==> src/rtl/nibble_serial_adder_ctrl.sv <==
// nibble_serial_adder_ctrl
// Performs a WIDTH-bit addition over WIDTH/4 cycles by sequencing one external
// 4-bit adder slice. Each cycle one nibble of A and B is presented together with
// the registered carry; the slice result is written into the matching nibble of
// the result register and its carry-out is registered for the next nibble.
//
// Handshake: start is a request that is only sampled in IDLE; the edge that
// samples start=1 captures a/b/c_in. There is no backpressure. busy is high
// during the NIB RUN cycles and done is a single-cycle pulse in the cycle
// after the last nibble edge, while sum/c_out/overflow are valid.
module nibble_serial_adder_ctrl #(
    parameter int WIDTH = 16
) (
    input  logic             clk,
    input  logic             rst_n,
    input  logic             start,
    input  logic [WIDTH-1:0] a,
    input  logic [WIDTH-1:0] b,
    input  logic             c_in,
    output logic             busy,
    output logic             done,
    output logic [WIDTH-1:0] sum,
    output logic             c_out,
    output logic             overflow,
    output logic [3:0]       add_a,
    output logic [3:0]       add_b,
    output logic             add_cin,
    input  logic [3:0]       add_sum,
    input  logic             add_cout,
    output logic [1:0]       state_dbg
);

    localparam int NIB   = WIDTH / 4;
    localparam int IDX_W = (NIB > 1) ? $clog2(NIB) : 1;
    localparam logic [IDX_W-1:0] LAST_IDX = IDX_W'(NIB - 1);

    typedef enum logic [1:0] {
        IDLE = 2'd0,
        RUN  = 2'd1,
        DONE = 2'd2
    } state_t;

    state_t           state;
    state_t           state_nxt;
    logic [IDX_W-1:0] idx;
    logic             carry;
    logic [WIDTH-1:0] op_a;
    logic [WIDTH-1:0] op_b;
    logic [WIDTH-1:0] sum_r;
    logic             c_out_r;
    logic             ovf_r;

    // Bit offset of the current nibble and the operand nibbles shifted down to it.
    logic [IDX_W+1:0] nib_pos;
    logic [WIDTH-1:0] op_a_sh;
    logic [WIDTH-1:0] op_b_sh;
    logic [WIDTH-1:0] nib_mask;
    logic [WIDTH-1:0] nib_data;
    logic             last_step;

    assign nib_pos   = {idx, 2'b00};
    assign op_a_sh   = op_a >> nib_pos;
    assign op_b_sh   = op_b >> nib_pos;
    assign nib_mask  = WIDTH'(4'hF) << nib_pos;
    assign nib_data  = WIDTH'(add_sum) << nib_pos;
    assign last_step = (state == RUN) && (idx == LAST_IDX);

    // State register.
    always_ff @(posedge clk) begin
        if (!rst_n) begin
            state <= IDLE;
        end else begin
            state <= state_nxt;
        end
    end

    // Next-state logic: IDLE waits for start, RUN walks NIB nibbles, DONE lasts one cycle.
    always_comb begin
        state_nxt = state;
        case (state)
            IDLE:    if (start) state_nxt = RUN;
            RUN:     if (idx == LAST_IDX) state_nxt = DONE;
            DONE:    state_nxt = IDLE;
            default: state_nxt = IDLE;
        endcase
    end

    // Outputs: status flags and adder drive; the adder sees zeros outside RUN.
    always_comb begin
        busy    = (state == RUN);
        done    = (state == DONE);
        add_a   = 4'h0;
        add_b   = 4'h0;
        add_cin = 1'b0;
        if (state == RUN) begin
            add_a   = op_a_sh[3:0];
            add_b   = op_b_sh[3:0];
            add_cin = carry;
        end
    end

    // Datapath: capture operands on accept, then fold in one nibble result per RUN cycle.
    always_ff @(posedge clk) begin
        if (!rst_n) begin
            idx     <= '0;
            carry   <= 1'b0;
            op_a    <= '0;
            op_b    <= '0;
            sum_r   <= '0;
            c_out_r <= 1'b0;
            ovf_r   <= 1'b0;
        end else begin
            case (state)
                IDLE: begin
                    if (start) begin
                        op_a  <= a;
                        op_b  <= b;
                        carry <= c_in;
                        idx   <= '0;
                    end
                end
                RUN: begin
                    sum_r <= (sum_r & ~nib_mask) | nib_data;
                    carry <= add_cout;
                    if (last_step) begin
                        // idx returns to 0 so it never leaves 0..NIB-1.
                        idx     <= '0;
                        c_out_r <= add_cout;
                        // add_sum[3] is the MSB of the freshly completed result.
                        ovf_r   <= (op_a[WIDTH-1] == op_b[WIDTH-1]) &&
                                   (add_sum[3] != op_a[WIDTH-1]);
                    end else begin
                        idx <= idx + 1'b1;
                    end
                end
                default: ;
            endcase
        end
    end

    assign sum       = sum_r;
    assign c_out     = c_out_r;
    assign overflow  = ovf_r;
    assign state_dbg = state;

endmodule

==> config.mk <==
export PLATFORM = asap7
export DESIGN_NAME = nibble_serial_adder_ctrl
export DESIGN_NICKNAME = d
export VERILOG_FILES = /design/src/rtl/nibble_serial_adder_ctrl.sv
export SDC_FILE = /design/constraint.sdc
export NUM_CORES = 1
export LEC_CHECK = 0
export BUFFER_PORTS_ARGS = -buffer_cell BUFx2_ASAP7_75t_R
export CAP_MARGIN = 15
export CORE_MARGIN = 1.5
export CORE_UTILIZATION = 50
export CORNER = WC
export CTS_CLUSTER_DIAMETER = 25
export DETAILED_ROUTE_END_ITERATION = 12
export GPL_TIMING_DRIVEN = 0
export PLACE_DENSITY = 0.78
export SYNTH_ARGS = -nofsm -noshare
export SYNTH_HDL_FRONTEND = slang
export SYNTH_SLANG_ARGS = --single-unit
==> constraint.sdc <==
# times in ps, capacitances in fF
create_clock -name clk -period 380 [get_ports clk]
set_input_delay 95 -clock clk [delete_from_list [all_inputs] [get_ports clk]]
set_output_delay 95 -clock clk [all_outputs]
set_load 10 [all_outputs]
==> results.ini, run 1 <==
[layout]
syn_to_final_growth_pct = 24.9
multi_input_area_um2 = 18.3
layout-drive-gt1-share = 0.591
layout.nets = 442
nFillCells = 433
seq_area_um2 = 16.0
antenna_cells = 0
fin_cells = 467
post-route-util = 0.646

[timing]
max_freq_ghz = 1.99
worst_slack_ps = -123
final.min_clock_period_ps = 503
slew_viol_final = 0
finalSetupViolCount = 14
hold-worst-slack_ps = 42.3
min_period_over_period = 1.32
clock_skew_ps = 8.90
rsz0062_at_grt = true
worst_pin_slew_ps = 82.2
slew_headroom = 0.743
setup_tns_ps = -1144
hold_viol = 0

[power_and_ir_drop]
p_per_area_nw_per_um2 = 5880
vdd_drop_max_uv = 2060
power.leakage_uw = 0.824

[worst_setup_path]
criticalPathCategory = reg -> out
required_ps = 285
reg2reg_depth = 8
end_kind = output port
crit_fanout = 10
cp-start-kind = flop
critPathArrivalTime_ps = 408

[placement]
gp_congestion = 0.522
place_ws_ps = -54.3
dpl.hpwl_um = 678
dp.cells = 472
port_buffers = 70

[global_route]
overflow = 0
grt_pass1_vias = 2896
grt_pass1_wl_mm = 1.42
grt_start_max_net_pins = 17
track_usage = 0.0734

[synth]
async_flop_share = 0
yosys_most_used_dff = DFFHQNx1
synthDistinctLibCells = 21
synth_warnings = 1
seq_area_frac_synth = 0.379
syn_nets = 377
ys_ff_latch = 55
synth_area_leaders = DFFHQNx1, OA211x2, NAND2x1, BUFx6f, BUFx2
avgSynthCellArea_um2 = 0.126
synthesis.area_um2 = 42.3
synth_cells = 336
yosys.area.top_type_share = 0.379
yosysTopAreaCell = DFFHQNx1

[floorplan]
die_w_um = 12.2
io_pins = 72
die_area_um2 = 149
fp.dieH_um = 12.2
num_rows = 33
start_util = 0.517
core-area_um2 = 81.8

[run_status]
violations = negative setup slack
status = finished, violations left

[cts]
path_clk_slew_ps = 76
cts_buffers = 5
htree_num_levels = 2
cts_tree = done
cts_sinks = 55
clock_latency_ps = 86
clock_path_buffers = 2
cts-hold-fix-buffers = 0
cts-root-buf = BUFx2

[route]
route.m3.wl_um = 436
drt-m2-wl_um = 346
m4_length_um = 81
routed_via_density = 6.42
routedWlPerCell_um = 1.95
drtIter0Drc = 37
num_vias = 2997
wirelength_um = 912
drc = 0
firstDrtPassIters = 3
ant_nets = 0

[worst_hold_path]
min_path_type = in -> reg
holdPathStages = 2

[run]
maxCapViolCount = 0

-- cells by family (layout without fill, tap and decap cells) --
group	Yosys count	in the layout	synth area share
buffers and inverters	110	175	0.215
AO/OA/AOI/OAI	82	82	0.217
AND/OR/NAND/NOR	89	89	0.189
flip-flops	55	55	0.379
-- sequential cells by signal, indices dropped and copies added, names as in the netlist --
register and flops:
c_out 1, carry 1, idx 2, op_a 16, op_b 16, overflow 1
state_dbg 2, sum 16
-- power breakdown --
| part | leakage [uW] | internal [uW] | switching, uW | total, uW |
|---|---|---|---|---|
| registers | 0.150 | 145 | 5.77 | 151 |
| clock network | 0.0157 | 32.4 | 41.2 | 73.6 |
| logic | 0.659 | 45.3 | 39.8 | 85.8 |
-- layout make-up --
type | instances | area share
multi-input combinational | 171 | 0.346
sequential | 55 | 0.303
timing repair buffer | 101 | 0.201
buffer | 25 | 0.0582
inverter | 42 | 0.0389
tap | 66 | 0.0364
clock buffer | 6 | 0.0152
clock inverter | 1 | 0.00138
-- metal layers --
layer	share of wire	track usage
M4	0.089	0.0234
M2	0.38	0.157
M7	0	0
M6	0	0
M5	0.053	0.0271
M3	0.48	0.149
-- synthesized netlist by cell type, types with 3 or more instances --
| cell | n |
|---|---|
| DFFHQNx1 | 55 |
| BUFx6f | 21 |
| BUFx12f | 3 |
| BUFx2 | 35 |
| OA211x2 | 61 |
| AO21x1 | 8 |
| NAND2x1 | 42 |
| AND3x1 | 10 |
| INVx1 | 40 |
| OR3x1 | 22 |
| OA21x2 | 12 |
| BUFx3 | 9 |
| AND2x2 | 6 |
-- per-stage QoR --
step	cell area (um2)	total power, uW
global placement	49.7	236
global route	52.9	320
CTS	52.8	311
finish	52.9	311
floorplan	42.7	222
detailed placement	49.7	237
-- critical path: stages, from the launching register on --
cell and delay (ps):
DFFHQNx1 102, BUFx6f 40, BUFx12f 32, NAND2x1 14
OA211x2 55, OA21x2 40, BUFx6f 35
-- path summary, 6_finish.rpt --
| path | startpoint | end | slack [ps] |
|---|---|---|---|
| min | a[5] | op_a[5]$_SDFFE_PN0P_ | 42 |
| min reg2reg | op_a[9]$_SDFFE_PN0P_ | op_a[9]$_SDFFE_PN0P_ | 112 |
| max reg2reg | state_dbg[1]$_SDFFE_PN0P_ | sum[13]$_SDFFE_PN0P_ | -0.9 |
| max | idx[1]$_SDFFE_PN0P_ | add_a[0] | -123 |
-- repair_timing --
action                                  CTS  global route
endpoints found under the setup margin   32            56
setup buffers                            22             7
cloned                                    3             1
pin swaps                                33            19
endpoints found under the hold margin     0             0
resized for setup                       106            33
-- layout by cell type, fill, tap and decap left out --
cell type	instances
BUFx12f	12
INVx2	2
AND2x4	2
AND4x1	2
INVx1	37
AND3x1	9
BUFx6f	27
INVx5	1
OA21x2	12
OR2x6	1
BUFx4f	1
AND2x2	4
NAND2x1	27
DFFHQNx1	55
OA22x2	1
BUFx3	14
OR2x2	1
BUFx2	77
AO21x1	8
OA211x2	61
NOR2x1	2
INVx8	1
OR4x1	2
BUFx24	1
NAND2x2	16
INVx3	2
OR3x1	22
AND3x4	1
No activity file was read; power rests on OpenSTA's default activity.
==> run 2: changes to the inputs <==
--- a/config.mk
+++ b/config.mk
@@ -7,12 +7,12 @@
 export LEC_CHECK = 0
 export BUFFER_PORTS_ARGS = -buffer_cell BUFx2_ASAP7_75t_R
 export CAP_MARGIN = 15
-export CORE_MARGIN = 1.5
 export CORE_UTILIZATION = 50
 export CORNER = WC
 export CTS_CLUSTER_DIAMETER = 25
 export DETAILED_ROUTE_END_ITERATION = 12
 export GPL_TIMING_DRIVEN = 0
+export MAX_ROUTING_LAYER = M5
 export PLACE_DENSITY = 0.78
 export SYNTH_ARGS = -nofsm -noshare
 export SYNTH_HDL_FRONTEND = slang
==> results.ini, run 2 (same netlist as run 1, synthesis figures left out) <==
[run_status]
status = finished, violations left
violations = negative setup slack

[worst_setup_path]
r2r_slack_ps = -35  ; -34 ps
reg2reg_to = sum[11]$_SDFFE_PN0P_
r2r_start = state_dbg[1]$_SDFFE_PN0P_
reg2reg_depth = 10  ; +2
required_ps = 285  ; about the same
crit_fanout = 10  ; unchanged
cp-start-kind = flop
criticalPathCategory = reg -> out
crit_start = idx[1]$_SDFFE_PN0P_
critPathArrivalTime_ps = 410  ; +2 ps
end_kind = output port

[timing]
worst_slack_ps = -125  ; -1.65 ps
clock_skew_ps = 9.97  ; +1.07 ps
rsz0062_at_grt = true
hold_viol = 0  ; unchanged
slew_viol_final = 0  ; unchanged
final.min_clock_period_ps = 505  ; +1.65 ps
max_freq_ghz = 1.98  ; -0.33%
setup_tns_ps = -1366  ; -222 ps
finalSetupViolCount = 29  ; +15
min_period_over_period = 1.33  ; +0.00435
slew_headroom = 0.744  ; about the same
worst_pin_slew_ps = 82.0  ; -0.235 ps

[worst_hold_path]
hp-start = a[3]
whs_endpoint = op_a[3]$_SDFFE_PN0P_
holdPathStages = 2  ; unchanged
min_path_type = in -> reg

[layout]
final_common_cell = BUFx2
layout.nets = 455  ; +2.9%
syn_to_final_growth_pct = 29.9
antenna_cells = 0  ; unchanged
layout_common_cells = BUFx2, OA211x2, DFFHQNx1
layout-drive-gt1-share = 0.602  ; +0.0114
nFillCells = 401  ; -7.4%

[route]
m4_length_um = 78  ; -3.7%
drtIter0Drc = 68  ; +84%
drc = 0  ; unchanged
route.m3.wl_um = 438  ; +0.46%
firstDrtPassIters = 4  ; +1
num_vias = 3063  ; +2.2%
routed_via_density = 6.37  ; -0.77%
wirelength_um = 887  ; -2.7%
ant_nets = 0  ; unchanged
drt-m2-wl_um = 340  ; -1.7%
routedWlPerCell_um = 1.84  ; -5.6%

[placement]
gp_congestion = 0.551  ; +5.6%
port_buffers = 70  ; unchanged
dpl.hpwl_um = 641  ; -5.5%

[global_route]
grt_pass1_vias = 2965  ; +2.4%
overflow = 0  ; unchanged
track_usage = 0.109  ; +0.0358
grt_start_max_net_pins = 17  ; unchanged
grt_pass1_wl_mm = 1.35  ; -4.9%

[power_and_ir_drop]
vdd_drop_max_uv = 3120  ; +51%
p_per_area_nw_per_um2 = 5850  ; -0.44%
power.leakage_uw = 0.881  ; +6.9%
power_uw = 322  ; +3.6%

[cts]
cts-root-buf = BUFx2
cts-hold-fix-buffers = 0  ; unchanged
cts_sinks = 55  ; unchanged
htree_num_levels = 2  ; unchanged
path_clk_slew_ps = 79  ; +3 ps
cts_buffers = 5  ; unchanged
cts_tree = done
clock_path_buffers = 2  ; unchanged
clock_latency_ps = 88  ; +2 ps

[floorplan]
die_w_um = 11.2  ; -8.2%
core-area_um2 = 81.3  ; -0.59%
die_area_um2 = 125  ; -16%
fp.dieH_um = 11.2  ; -8.2%
num_rows = 33  ; unchanged
io_pins = 72  ; unchanged
start_util = 0.521  ; +0.00306

[run]
maxCapViolCount = 0  ; unchanged

==> run 2: cell types whose count changed in the layout (fill, tap and decap cells not counted), sizes merged <==
cell  before  now
BUF      132  147
INV       43   42
==> run 2: cell type report <==
class,count,area (um2),area share
plain buffers,29,3.51,0.0639
flip-flops and latches,55,16.0,0.292
clock buffers,8,1.04,0.0188
well taps,66,1.92,0.0350
multi-input cells,171,18.3,0.332
inverters,42,2.08,0.0379
repair buffers,110,12.1,0.220
==> run 2: layer usage <==
layer | vias to the layer above | share of wire | track usage
M1 | 1237 | - | -
M2 | 1604 | 0.38 | 0.190
M3 | 187 | 0.49 | 0.169
M4 | 35 | 0.088 | 0.0247
M5 | 0 | 0.033 | 0.0239
M6 | 0 | 0 | -
M7 | - | 0 | -
==> run 2: worst max path at each step <==
stage | to | slack (ps)
after floorplan | add_a[0] | -11
after global placement | add_a[3] | -52
after detailed placement | add_a[3] | -53
after CTS | add_a[3] | -124
after global routing | add_a[3] | -139
final | add_a[3] | -125
==> run 2: through the flow <==
stage	hold WS [ps]	setup slack, ps	util	std cells	area (um2)
after floorplan	135	-11.2	-	336	42.7
final	38.9	-125	0.676	481	55.0
after global routing	33.7	-139	0.676	481	55.0
after detailed placement	114	-53.5	0.612	472	49.7
after CTS	58.1	-124	0.671	495	54.5
after global placement	113	-51.7	0.612	472	49.7
==> run 2: report_power, final <==
group / internal [uW] / switching, uW
logic: 48.7 / 40.5
clock network: 38.8 / 41.9
registers: 145 / 5.69
total: 233 / 88.1
==> run 2: critical path, cell delays in order (launching register included) <==
cell and delay [ps]:
DFFHQNx1 103, BUFx6f 39, BUFx12f 31, NAND2x1 13, OA211x2 54, OA21x2 41, BUFx6f 36
==> run 2: repair_timing <==
item                       CTS  global route
setup endpoints to repair   14            54
cloned                       1             3
resized for setup           79            67
pin swaps                   19            30
setup buffers               16            23
